--- src/rtl/proc_pkg.sv ---
// Shared datapath defaults and helpers for the processor register file.
package proc_pkg;

  localparam int unsigned DATA_W_DEF   = 8;
  localparam int unsigned NUM_REGS_DEF = 4;

  // Address width for a power-of-2 register count; never narrower than one bit.
  function automatic int unsigned addr_w(input int unsigned num_regs);
    return (num_regs <= 2) ? 1 : $clog2(num_regs);
  endfunction

endpackage

--- src/rtl/reg_scoreboard.sv ---
// Load scoreboard: one pending bit per register, plus the stall hazard derived from it.
module reg_scoreboard
  import proc_pkg::*;
#(
  parameter int unsigned NUM_REGS = NUM_REGS_DEF,
  parameter bit          ZERO_R0  = 1'b1,
  parameter bit          BYPASS   = 1'b1,
  localparam int unsigned AW      = addr_w(NUM_REGS)
) (
  input  logic                clk,
  input  logic                rst_n,
  input  logic [AW-1:0]       read_reg1,
  input  logic [AW-1:0]       read_reg2,
  input  logic                rd1_en,
  input  logic                rd2_en,
  input  logic [AW-1:0]       write_reg,
  input  logic                reg_write,
  input  logic                pend_set,
  input  logic [AW-1:0]       pend_reg,
  output logic                hazard,
  output logic [NUM_REGS-1:0] pend_vec
);

  logic [NUM_REGS-1:0] pend_q, pend_d;
  logic [NUM_REGS-1:0] fwd_mask;
  logic [NUM_REGS-1:0] pend_eff;

  // Clear on writeback first so that a new load to the same register wins.
  always_comb begin
    pend_d = pend_q;
    if (reg_write) begin
      pend_d[write_reg] = 1'b0;
    end
    if (pend_set && !(ZERO_R0 && (pend_reg == '0))) begin
      pend_d[pend_reg] = 1'b1;
    end
  end

  always_ff @(posedge clk or negedge rst_n) begin
    if (!rst_n) begin
      pend_q <= '0;
    end else begin
      pend_q <= pend_d;
    end
  end

  // A forwarded writeback satisfies the pending load in the same cycle.
  always_comb begin
    fwd_mask = '0;
    if (BYPASS && reg_write) begin
      fwd_mask[write_reg] = 1'b1;
    end
  end

  assign pend_eff = pend_q & ~fwd_mask;
  assign hazard   = (rd1_en & pend_eff[read_reg1]) | (rd2_en & pend_eff[read_reg2]);
  assign pend_vec = pend_q;

endmodule

--- src/rtl/reg_file_sb.sv ---
// Parametrised two-read/one-write register file with zero register, bypass and load scoreboard.
module reg_file_sb
  import proc_pkg::*;
#(
  parameter int unsigned DATA_W   = DATA_W_DEF,
  parameter int unsigned NUM_REGS = NUM_REGS_DEF,
  parameter bit          ZERO_R0  = 1'b1,
  parameter bit          BYPASS   = 1'b1,
  localparam int unsigned AW      = addr_w(NUM_REGS)
) (
  input  logic                clk,
  input  logic                rst_n,
  input  logic [AW-1:0]       read_reg1,
  input  logic [AW-1:0]       read_reg2,
  input  logic                rd1_en,
  input  logic                rd2_en,
  input  logic [AW-1:0]       write_reg,
  input  logic                reg_write,
  input  logic [DATA_W-1:0]   write_data,
  input  logic                pend_set,
  input  logic [AW-1:0]       pend_reg,
  output logic [DATA_W-1:0]   read_data1,
  output logic [DATA_W-1:0]   read_data2,
  output logic                hazard,
  output logic [NUM_REGS-1:0] pend_vec
);

  logic [DATA_W-1:0] regs_q [NUM_REGS];
  logic              wr_live;

  assign wr_live = reg_write && !(ZERO_R0 && (write_reg == '0));

  always_ff @(posedge clk or negedge rst_n) begin
    if (!rst_n) begin
      for (int i = 0; i < NUM_REGS; i++) begin
        regs_q[i] <= '0;
      end
    end else if (wr_live) begin
      regs_q[write_reg] <= write_data;
    end
  end

  // Zero-register masking takes priority over forwarding.
  always_comb begin
    read_data1 = regs_q[read_reg1];
    if (BYPASS && wr_live && (write_reg == read_reg1)) begin
      read_data1 = write_data;
    end
    if (ZERO_R0 && (read_reg1 == '0)) begin
      read_data1 = '0;
    end
  end

  always_comb begin
    read_data2 = regs_q[read_reg2];
    if (BYPASS && wr_live && (write_reg == read_reg2)) begin
      read_data2 = write_data;
    end
    if (ZERO_R0 && (read_reg2 == '0)) begin
      read_data2 = '0;
    end
  end

  reg_scoreboard #(
    .NUM_REGS (NUM_REGS),
    .ZERO_R0  (ZERO_R0),
    .BYPASS   (BYPASS)
  ) u_scoreboard (
    .clk       (clk),
    .rst_n     (rst_n),
    .read_reg1 (read_reg1),
    .read_reg2 (read_reg2),
    .rd1_en    (rd1_en),
    .rd2_en    (rd2_en),
    .write_reg (write_reg),
    .reg_write (reg_write),
    .pend_set  (pend_set),
    .pend_reg  (pend_reg),
    .hazard    (hazard),
    .pend_vec  (pend_vec)
  );

endmodule
--- config.mk ---
export PLATFORM = asap7
export DESIGN_NAME = reg_file_sb
export DESIGN_NICKNAME = d
export VERILOG_FILES = /design/src/rtl/proc_pkg.sv /design/src/rtl/reg_scoreboard.sv /design/src/rtl/reg_file_sb.sv
export SDC_FILE = /design/constraint.sdc
export NUM_CORES = 1
export LEC_CHECK = 0
export ABC_AREA = 1
export BUFFER_PORTS_ARGS = -buffer_cell BUFx2_ASAP7_75t_R
export CORE_ASPECT_RATIO = 0.6
export CORE_UTILIZATION = 51
export CORNER = TC
export CTS_CLUSTER_DIAMETER = 30
export DETAILED_ROUTE_END_ITERATION = 6
export MAX_ROUTING_LAYER = M5
export PLACE_DENSITY = 0.78
export SETUP_SLACK_MARGIN = 15.0
export SLEW_MARGIN = 20
export SYNTH_ARGS = -nofsm -noshare
export SYNTH_HDL_FRONTEND = slang
export SYNTH_SLANG_ARGS = --single-unit
--- constraint.sdc ---
# times in ps, capacitances in fF
create_clock -name clk -period 180 [get_ports clk]
set_input_delay 27 -clock clk [delete_from_list [all_inputs] [get_ports clk]]
set_output_delay 27 -clock clk [all_outputs]
set_load 5 [all_outputs]
==> results of run 1 <==
[power by group]
| group | switching [mW] | total, mW | internal (mW) |
|---|---|---|---|
| clock network | 0.0570 | 0.0768 | 0.0198 |
| registers | 0.0283 | 0.217 | 0.188 |
| logic | 0.153 | 0.320 | 0.166 |
[layer usage]
layer / global-route usage / vias up / part of all wire
M7: - / - / 0
M6: - / 0 / 0
M5: 0.0207 / 0 / 0.033
M4: 0.0237 / 38 / 0.13
M3: 0.175 / 231 / 0.44
M2: 0.258 / 1321 / 0.40
M1: - / 966 / -
[cells in the mapped netlist (2+ instances only)]
library cell  count  area (µm²)
DFFASRHQNx1      28        10.6
AO21x1           16        1.40
BUFx12f           2       0.525
AO21x2           16        1.63
BUFx3             3       0.262
NAND3x1           2       0.321
OAI21x1           3       0.350
AO32x1           19        2.22
NOR2x1           37        3.24
OR3x1             2       0.175
INVx1            25        1.09
AOI21x1           4       0.467
OA21x2            9       0.919
BUFx6f            5       0.729
NAND2x1          50        4.37
BUFx2             4       0.292
INVx2             3       0.175
XOR2x1            4       0.700
[worst paths after layout]
check | start | endpoint | slack (ps)
min in group asynchronous | rst_n | regs_q[21] | 14
worst max register to register | regs_q[10] | regs_q[10] | 10
worst min register to register | u_scoreboard.pend_vec[0] | u_scoreboard.pend_vec[0] | 60
worst max-delay path | u_scoreboard.pend_vec[1] | hazard | -89
worst min-delay path | write_data[0] | regs_q[0] | 3
max in group asynchronous | rst_n | regs_q[22] | 96
[sequential cells by signal, summed over array words and instances, names as in the netlist]
register and flops:
regs_q 24, u_scoreboard.pend_vec 4
[repair_timing]
item	4_1_cts	5_1_grt
hold endpoints to repair	47	0
hold buffers	15	0
pin swaps	33	2
setup endpoints to repair	21	22
resized for setup	61	0
setup buffers	3	1
[cell families (layout without fill, tap and decap cells)]
logic type,Yosys count,count (layout),synth area share
other cells,1,28,0.00145
buf+inv,43,128,0.106
compound gates,67,67,0.231
simple gates,95,95,0.288
xor+xnor,4,4,0.0231
flops,28,28,0.351
[final cells by class]
type | instances | area [µm²]
Clock buffer | 3 | 0.219
Clock inverter | 1 | 0.0729
Fill cell | 311 | 15.3
Inverter | 28 | 1.33
Multi-Input combinational cell | 166 | 16.6
Sequential cell | 28 | 10.6
Tap cell | 42 | 1.22
Tie cell | 28 | 1.22
Timing Repair Buffer | 96 | 9.39
[worst reg2reg max path: stages, from the launching register on]
cell and delay [ps]:
DFFASRHQNx1 81, BUFx3 28, BUFx3 18, NAND2x1 11, OA21x2 24
[stage by stage]
| step | util | hold WS, ps |
|---|---|---|
| finish | 0.727 | 3.13 |
| detailed placement | 0.674 | 49.9 |
| CTS | 0.727 | 4.19 |
| floorplan | - | 5.84 |
| global route | 0.727 | 2.37 |
| global placement | 0.674 | 49.7 |
==> metrics.md, run 1 <==
| Metric | Value |
|---|---|
| HPWL Detailed | 552 µm |
| FP Rows | 21 |
| Die W | 11.9 µm |
| TritonCTS clock tree | done |
| Vias after detailed routing | 2556 |
| TritonRoute pass-1 iters | 4 |
| H-tree depth | 1 |
| RePlAce Congestion | 0.625 |
| Final TNS setup | -1370 ps |
| Max_cap viols | 0 |
| Vias in the first global route | 2348 |
| Hold depth | 3 |
| Routed vias/inst | 6.52 |
| Cell count along the critical path | 7 |
| # setup viols final | 21 |
| Latest clock arrival within the worst-skew pair | 56 ps |
| Distinct cells, synth | 24 |
| Bufs and invs on worst path | 2 |
| Peak supply drop | 7.95 mV |
| Post-Synthesis Cells | 238 |
| Lkg Pwr | 30.7 nW |
| Commonest non-fill, non-tap cell in the layout | NAND2x1 |
| Initial core utilization | 0.540 |
| Power per cell area | 15100 nW/µm² |
| WS Path Type | reg2out |
| Final Max Tran Viols | 0 |
| Tightest Pin Transition | 127 ps |
| Cts bufs inserted | 3 |
| Synthesized area per cell | 0.127 µm² |
| DP Worst Slack | -48.5 ps |
| Delay-heaviest family, CP | flip-flops |
| Crit. End Element | output port |
| Status | finished with violations |
| Placement Cell Area | 37.8 µm² |
| Netlist Area Pre-Place | 30.3 µm² |
| Number of synthesis warnings | 1 |
| WL M2 | 292 µm |
| CTS root buffer | BUFx2 |
| WL final | 724 µm |
| Final setup margin | -88.6 ps |
| Register area share after synthesis | 0.351 |
| Die H | 7.97 µm |
| Fin crit share | 1.49 |
| DP Cell Count | 372 |
| Fmax | 3720 MHz |
| Violated checks | setup timing |
| Post-route cell area | 40.7 µm² |
| I/O pin count | 43 |
| Crit-path cells | INVx2 > OA21x2 > NAND2x1 > NAND2x1 > OAI21x1 > NAND2x1 > BUFx3 |
| Reg2Reg Depth | 4 |
| P&R area growth vs syn | 34.6% |
| Final Hold Vio Count | 0 |
| Detailed Route Iter0 Violations | 67 |
| PnR Total Power | 0.613 mW |
| Clock sink count | 28 |
| Unrepaired setup endpoints after global routing | true |
| WP data required | 153 ps |
| FF+latch count, synth | 28 |
| Commonest non-fill, non-tap cells in the layout | NAND2x1, BUFx2, BUFx3 |
| DRT antenna net count | 0 |
| Crit-path most repeated cell | NAND2x1 |
| Clk_skew | 0 ps |
| Register clock-pin slew on the reported worst setup and hold paths | 51 ps |
| Async S/R FF share, synth | 1.00 |
| Final nets | 373 |
| Critical Path Source Type | flip-flop |
| Slew headroom | 0.602 |
| CP max stage delay | 69 ps |
| M3 Routed Length | 315 µm |
| Final Critical Period | 269 ps |
| M4 Routed Length | 91 µm |
| Hold Path Class | in2reg |
| Die ar. | 95.1 µm² |
| Port Buffers | 42 |
| Final cell count without fillers | 392 |
| DRC viols | 0 |
| Avg WL per Cell | 1.85 µm |
| ANT cells | 0 |
| GRT overflow | 0 |
| Largest buffer count on any clock path | 2 |
| Core Area | 56.0 µm² |
| Crit-path slowest cell | DFFASRHQNx1 |
| Post-synth top flop | DFFASRHQNx1 |
| Overall routing resource usage | 0.127 |
| Share of cells above drive strength 1 | 0.397 |
| First-pass GRT wire length | 1.14 mm |
| CP arrival | 242 ps |
| CP Max Fanout | 2 |
| Largest net degree at the start of global routing | 29 |
Power figures use the tool's default switching activity.
==> inputs of run 2 (changes only) <==
--- a/config.mk
+++ b/config.mk
@@ -10,3 +10,3 @@
 export CORE_ASPECT_RATIO = 0.6
-export CORE_UTILIZATION = 51
+export CORE_UTILIZATION = 55
 export CORNER = TC
@@ -15,3 +15,3 @@
 export MAX_ROUTING_LAYER = M5
-export PLACE_DENSITY = 0.78
+export PLACE_DENSITY = 0.8
 export SETUP_SLACK_MARGIN = 15.0
==> constraint.sdc (replaced) <==
# times in ps, capacitances in fF
create_clock -name clk -period 290 [get_ports clk]
set_input_delay 43.5 -clock clk [delete_from_list [all_inputs] [get_ports clk]]
set_output_delay 43.5 -clock clk [all_outputs]
set_load 10 [all_outputs]
==> run 2 against run 1 <==
  * The flow finishes with violations (hold timing)
  * Final cell count decreased by 7.7%
  * Register-to-register slack improved by 110 ps
  * First-iteration DRC count down 18%
  * Worst hold slack got worse by 6.1 ps
  * Non-clock buffer count fell by 28
  * Core utilization is 0.79 points higher
  * Cell area decreased by 7.4%
  * Sequential share of layout area rose by 2.1 points
  * Sequential power fell by 38%
==> metrics.md, run 2 (synthesis results as in run 1) <==
| Metric | Value |
|---|---|
| Fin crit share | 0.987 |
| WL final | 648 µm (was 724 µm) |
| CTS root buffer | BUFx2 (unchanged) |
| FILL cells | 275 (was 311) |
| Crit. End Element | output port (unchanged) |
| HPWL Detailed | 503 µm (was 552 µm) |
| Worst R2R End | regs_q[6] (was regs_q[10]) |
| Avg WL per Cell | 1.79 µm (was 1.85 µm) |
| PnR Total Power | 0.389 mW (was 0.613 mW) |
| Cts bufs inserted | 3 (unchanged) |
| RePlAce Congestion | 0.640 (was 0.625) |
| Initial core utilization | 0.589 (was 0.540) |
| Max_cap viols | 0 (unchanged) |
| DRT antenna net count | 0 (unchanged) |
| Max reg flops | 24 (unchanged) |
| FF-to-FF setup slack | 123 ps (was 10 ps) |
| Peak supply drop | 4.49 mV (was 7.95 mV) |
| Fmax | 3490 MHz |
| Power per cell area | 10300 nW/µm² (was 15100 nW/µm²) |
| # setup viols final | 0 (was 21) |
| GRT overflow | 0 (unchanged) |
| Largest buffer count on any clock path | 2 (unchanged) |
| Core Area | 51.3 µm² (was 56.0 µm²) |
| Register clock-pin slew on the reported worst setup and hold paths | 49 ps (was 51 ps) |
| Final Max Tran Viols | 0 (unchanged) |
| Final Hold Vio Count | 5 (was 0) |
| Violated checks | hold timing (was setup timing) |
| WS Path Type | reg2out (unchanged) |
| Hold slack | -2.94 ps (was 3.13 ps) |
| Routed vias/inst | 6.74 (was 6.52) |
| Share of cells above drive strength 1 | 0.326 (was 0.397) |
| ANT cells | 0 (unchanged) |
| P&R area growth vs syn | 24.6% (was 34.6%) |
| R2R Path Start | regs_q[6] (was regs_q[10]) |
| Latest clock arrival within the worst-skew pair | 54 ps (was 56 ps) |
| Status | finished with violations (unchanged) |
| Reg2Reg Depth | 4 (unchanged) |
| Largest net degree at the start of global routing | 29 (unchanged) |
| DP Cell Count | 341 (was 372) |
| Commonest non-fill, non-tap cell in the layout | NAND2x1 (unchanged) |
| Critical Path Source Type | flip-flop (unchanged) |
| FP Rows | 20 (was 21) |
| Detailed Route Iter0 Violations | 55 (was 67) |
| Die W | 11.6 µm (was 11.9 µm) |
| CP arrival | 243 ps (was 242 ps) |
| DRC viols | 0 (unchanged) |
| Hold Path Class | in2async (was in2reg) |
| TritonRoute pass-1 iters | 4 (unchanged) |
| H-tree depth | 1 (unchanged) |
| Vias after detailed routing | 2439 (was 2556) |
| Commonest non-fill, non-tap cells in the layout | NAND2x1, NOR2x1, DFFASRHQNx1, TIEHIx1, BUFx2 (was NAND2x1, BUFx2, BUFx3) |
| Slew headroom | 0.582 (was 0.602) |
| Final cell count without fillers | 362 (was 392) |
| Clk_skew | 0 ps (unchanged) |
| Die H | 7.74 µm (was 7.97 µm) |
| First-pass GRT wire length | 1.03 mm (was 1.14 mm) |
| Port Buffers | 42 (unchanged) |
| Die ar. | 89.6 µm² (was 95.1 µm²) |
| Final nets | 345 (was 373) |
| Lkg Pwr | 27.0 nW (was 30.7 nW) |
| CP Max Fanout | 2 (unchanged) |
| Tightest Pin Transition | 134 ps (was 127 ps) |
| Vias in the first global route | 2006 (was 2348) |
| WP data required | 247 ps (was 153 ps) |
| I/O pin count | 43 (unchanged) |
| TritonCTS clock tree | done (unchanged) |
| Clock sink count | 28 (unchanged) |
| Largest Register | regs_q (unchanged) |
| Overall routing resource usage | 0.117 (was 0.127) |
| Unrepaired setup endpoints after global routing | true (unchanged) |
| Final Critical Period | 286 ps |
-- run 2: changes by cell type in the layout (fill, tap and decap cells not counted) --
cell	change
BUFx2	-12
BUFx3	-9
BUFx6f	-7
NOR2x1	+4
NOR2x2	-4
INVx1	+2
INVx2	-1
INVx3	-1
-- run 2: timing repair --
action                                  CTS  global route
gates resized for setup                  44             9
setup buffers                            13             4
pin swaps                                 4            36
endpoints found under the setup margin   17            17
hold buffers                              0             0
-- run 2: critical path: stages, from the launching register on --
cell and delay [ps]:
DFFASRHQNx1 69, INVx2 13, OA21x2 26, NAND2x1 11, NAND2x1 15, OAI21x1 12, NAND2x1 16, BUFx6f 24
-- run 2: area by class of cell --
class	count	area (µm²)	area share
clock inverter	1	0.0729	0.00193
clock buffer	3	0.219	0.00580
multi-input combinational	166	16.4	0.435
tap	40	1.17	0.0309
timing repair buffer	68	6.71	0.178
tie	28	1.22	0.0325
sequential	28	10.6	0.282
inverter	28	1.28	0.0340
-- run 2: how the worst max path moves through the flow --
| stage | to | slack (ps) | start | cells after the start |
|---|---|---|---|---|
| floorplan | hazard | 20 | u_scoreboard.pend_vec[1] | 6 |
| global placement | read_data1[7] | 13 | write_reg[1] | 7 |
| detailed placement | read_data1[5] | 9 | write_reg[1] | 7 |
| CTS | hazard | 5 | u_scoreboard.pend_vec[1] | 7 |
| global route | hazard | -5 | u_scoreboard.pend_vec[0] | 6 |
| finish | hazard | 4 | u_scoreboard.pend_vec[1] | 7 |
-- run 2: where the power goes --
part / switching [mW] / internal, mW
clock network: 0.0345 / 0.0123
logic: 0.117 / 0.0922
registers: 0.0168 / 0.117
-- run 2: stage by stage --
stage | util | worst slack [ps] | TNS (ps) | area [µm²] | hold slack [ps]
detailed placement | 0.675 | 8.65 | 0 | 34.6 | 65.1
global route | 0.734 | -5.16 | -5.16 | 37.7 | 0.345
floorplan | - | 20.0 | 0 | 31.4 | 22.3
finish | 0.734 | 3.88 | 0 | 37.7 | -2.94
global placement | 0.675 | 12.5 | 0 | 34.6 | 63.4
CTS | 0.723 | 4.68 | 0 | 37.1 | 3.01
-- run 2: metal layers --
layer,vias up,wire [µm],global-route usage
M1,914,-,-
M2,1256,276,0.254
M3,234,265,0.146
M4,35,87,0.0227
M5,0,18,0.0155
M6,0,0,-
M7,-,0,-
==> inputs of run 3 (changes only) <==
CORE_ASPECT_RATIO = 2   (was 0.6)
PLACE_DENSITY = 0.79   (was 0.8)
SYNTH_HIERARCHICAL = 1   (was not set)
SYNTH_MINIMUM_KEEP_SIZE = 0   (was not set)
TNS_END_PERCENT = 50   (was not set)
==> run 3 against run 2 <==
  * The run now ends clean
  * Via count is 6.0% higher
  * Worst hold slack better by 5.1 ps
  * Flip-flop and latch count stayed put
  * Synthesized cell count is 20% higher
  * Fmax is 3.0% higher
  * Synthesized area is 19% higher
  * Critical path depth is 1 lower
  * Clock power is 14% higher
  * Combinational power is 18% higher
  * Global-route usage is 1.4 points lower
  * Critical path type unchanged
  * Largest cell class unchanged
==> metrics.md, run 3 <==
| Metric | Value |
|---|---|
| # hold bufs at CTS | 0 (unchanged) |
| Avg WL per Cell | 1.45 µm (was 1.79 µm) |
| DP Worst Slack | 4.92 ps (was 8.65 ps) |
| WL final | 675 µm (was 648 µm) |
| FILL cells | 361 (was 275) |
| Final Hold Vio Count | 0 (was 5) |
| Tightest Pin Transition | 151 ps (was 134 ps) |
| Largest buffer count on any clock path | 2 (unchanged) |
| Final cell count without fillers | 464 (was 362) |
| P&R area growth vs syn | 26.7% (was 24.6%) |
| Latest clock arrival within the worst-skew pair | 53 ps (was 54 ps) |
| DP Cell Count | 438 (was 341) |
| Final nets | 403 (was 345) |
| Pint | 0.240 mW (was 0.221 mW) |
| Critical Path Source Type | flip-flop (unchanged) |
| CP max stage delay | 68 ps (was 69 ps) |
| Sw power | 0.196 mW (was 0.168 mW) |
| Crit-path cells | AOI21x1 > NOR2x1 > NOR2x1 > OAI21x1 > NAND2x2 > BUFx6f (was INVx2 > OA21x2 > NAND2x1 > NAND2x1 > OAI21x1 > NAND2x1 > BUFx6f) |
| Register area share after synthesis | 0.296 (was 0.351) |
| Async S/R FF share, synth | 1.00 (unchanged) |
| Crit-path slowest cell | DFFASRHQNx1 (unchanged) |
| I/O pin count | 43 (unchanged) |
| Lkg Pwr | 30.6 nW (was 27.0 nW) |
| M4 Routed Length | 49 µm (was 87 µm) |
| Detailed Route Iter0 Violations | 21 (was 55) |
| FP Rows | 42 (was 20) |
| Final TNS setup | 0 ps (unchanged) |
| Share of cells above drive strength 1 | 0.355 (was 0.326) |
| TritonRoute pass-1 iters | 3 (was 4) |
| Crit. End Element | output port (unchanged) |
| ANT cells | 0 (unchanged) |
| Largest family of logic cells by synthesized area | simple AND/OR/NAND/NOR gates (unchanged) |
| Initial core utilization | 0.558 (was 0.589) |
| TritonCTS clock tree | done (unchanged) |
| Slew headroom | 0.527 (was 0.582) |
| RePlAce Congestion | 0.514 (was 0.640) |
| Die W | 7.71 µm (was 11.6 µm) |
| Final setup margin | 12.1 ps (was 3.88 ps) |
| Largest Register | regs_q (unchanged) |
| CTS root buffer | BUFx4 (was BUFx2) |
| Delay-heaviest family, CP | flip-flops (unchanged) |
| Crit-path most repeated cell | NOR2x1 (was NAND2x1) |
| Compound-cell area share of the yosys netlist | 0.217 (was 0.231) |
| Clock sink count | 28 (unchanged) |
| Cts bufs inserted | 3 (unchanged) |
| Switching share of power | 0.449 (was 0.431) |
| Max reg flops | 24 (unchanged) |
| PnR Total Power | 0.436 mW (was 0.389 mW) |
| HPWL Detailed | 544 µm (was 503 µm) |
| First-pass GRT wire length | 1.09 mm (was 1.03 mm) |
| WP data required | 247 ps (about the same) |
| H-tree depth | 1 (unchanged) |
| Overall routing resource usage | 0.102 (was 0.117) |
| Clk_skew | 0 ps (unchanged) |
| Largest net degree at the start of global routing | 29 (unchanged) |
| GRT overflow | 0 (unchanged) |
| Post-synth top area cell | DFFASRHQNx1 (unchanged) |
| Register clock-pin slew on the reported worst setup and hold paths | 27 ps (was 49 ps) |
| Dominant cell by count in the synthesized netlist | NAND2x1 (unchanged) |
| Fin crit share | 0.958 (was 0.987) |
| Comb pwr share | 0.565 (was 0.536) |
| Power per cell area | 9580 nW/µm² (was 10300 nW/µm²) |
| Post-Synthesis Cells | 286 (was 238) |
| Final Critical Period | 278 ps (was 286 ps) |
| Post-synth top area share | 0.296 (was 0.351) |
| Distinct cells, synth | 23 (was 24) |
| Final Max Tran Viols | 0 (unchanged) |
| Post-synth top flop | DFFASRHQNx1 (unchanged) |
| Commonest non-fill, non-tap cell in the layout | NAND2x1 (unchanged) |
| Seq pwr share | 0.312 (was 0.343) |
| # setup viols final | 0 (unchanged) |
| Synthesized area per cell | 0.125 µm² (was 0.127 µm²) |
| Vias after detailed routing | 2585 (was 2439) |
| Number of synthesis warnings | 33 (was 1) |
| FF-to-FF setup slack | 128 ps (was 123 ps) |
| Clk pwr share | 0.122 (was 0.120) |
| DRC viols | 0 (unchanged) |
| Port Buffers | 42 (unchanged) |
| CP Max Fanout | 3 (was 2) |
| Vias in the first global route | 2521 (was 2006) |
| DRT antenna net count | 0 (unchanged) |
| Die ar. | 103 µm² (was 89.6 µm²) |
| CP arrival | 234 ps (was 243 ps) |
| Core Area | 64.3 µm² (was 51.3 µm²) |
| Top cells by area, synth | DFFASRHQNx1, NAND2x1, OAI21x1, NAND3x1, OA21x2 (was DFFASRHQNx1, NAND2x1, NOR2x1, AO32x1, AO21x2) |
| Status | completed (was finished with violations) |
| FF+latch count, synth | 28 (unchanged) |
| Commonest non-fill, non-tap cells in the layout | NAND2x1, BUFx3, OAI21x1 (was NAND2x1, NOR2x1, DFFASRHQNx1, TIEHIx1, BUFx2) |
| XOR/XNOR Fraction of Synth Area | 0.0268 (was 0.0231) |
| WS Path Type | reg2out (unchanged) |
| WL M2 | 228 µm (was 276 µm) |
| Peak supply drop | 5.04 mV (was 4.49 mV) |
| Unrepaired setup endpoints after global routing | true (unchanged) |
| Bufs and invs on worst path | 1 (was 2) |
| Adder-cell share of the synthesized area | 0 (unchanged) |
| Die H | 13.4 µm (was 7.74 µm) |
| Fmax | 3600 MHz (was 3490 MHz) |
| M3 Routed Length | 369 µm (was 265 µm) |
| Routed vias/inst | 5.57 (was 6.74) |
| Commonest cells post-synth | NAND2x1, INVx1, OAI21x1, DFFASRHQNx1, OA21x2 (was NAND2x1, NOR2x1, DFFASRHQNx1, INVx1, AO32x1) |
| Max_cap viols | 0 (unchanged) |
| Hold Path Class | in2async (unchanged) |
| Netlist Area Pre-Place | 35.9 µm² (was 30.3 µm²) |
| Fraction of the mapped netlist area in simple logic gates | 0.370 (was 0.288) |
[run 3: worst paths after layout]
kind,start,end,cells after the start
worst max register to register,regs_q[5],regs_q[5],4
min in group clk,pend_reg[0],u_scoreboard/pend_vec[3],2
max in group asynchronous,rst_n,regs_q[13],1
worst min register to register,u_scoreboard/pend_vec[0],u_scoreboard/pend_vec[0],1
worst max-delay path,u_scoreboard/pend_vec[0],hazard,6
worst min-delay path,rst_n,u_scoreboard/pend_vec[1],1
[run 3: area by class of cell]
cell class                      instances  area, µm²  area share
Clock buffer                            3      0.306     0.00673
Tap cell                               84       2.45      0.0539
Clock inverter                          1     0.0729     0.00160
Inverter                               42       2.10      0.0462
Multi-Input combinational cell        202       22.0       0.484
Sequential cell                        28       10.6       0.233
Timing Repair Buffer                   76       6.71       0.147
Tie cell                               28       1.22      0.0269
[run 3: worst register-to-register path: cells and delay by family (launching register included)]
family | cells | stage delay (ps)
flip-flops | 1 | 70
buffers and inverters | 2 | 42
AO/OA/AOI/OAI | 1 | 25
AND/OR/NAND/NOR | 1 | 11
[run 3: timing repair]
| item | 4_1_cts | 5_1_grt |
|---|---|---|
| setup buffers | 10 | 12 |
| gates resized for setup | 21 | 25 |
| pin swaps | 2 | 8 |
| endpoints found under the setup margin | 17 | 17 |
[run 3: kinds of logic after synthesis]
kind of cell / count (synthesis)
other: 2
AO/OA/AOI/OAI: 70
buffers and inverters: 54
AND/OR/NAND/NOR: 126
flip-flops: 28
XOR/XNOR: 6
[run 3: power groups by stage]
| stage | registers [mW] | clock network (mW) | logic, mW |
|---|---|---|---|
| finish | 0.136 | 0.0532 | 0.246 |
| global route | 0.137 | 0.0567 | 0.256 |
| CTS | 0.135 | 0.0539 | 0.228 |
| detailed placement | 0.139 | 0 | 0.212 |
| global placement | 0.139 | 0 | 0.209 |
| floorplan | 0.137 | 0 | 0.175 |
[run 3: stage by stage]
step | cell area, µm² | util | hold slack [ps]
5_1_grt | 45.5 | 0.707 | 5.27
3_3_place_gp | 42.3 | 0.658 | 62.0
4_1_cts | 43.9 | 0.683 | 3.50
2_1_floorplan | 37.0 | - | 22.3
3_5_place_dp | 42.3 | 0.658 | 63.0
6_report | 45.5 | 0.707 | 2.11
[run 3: metal layers]
metal	up-vias	share of wire	GRT usage
M7	-	0	-
M6	0	0	-
M5	0	0.040	0.0231
M4	26	0.073	0.0109
M3	134	0.55	0.177
M2	1365	0.34	0.167
M1	1060	-	-
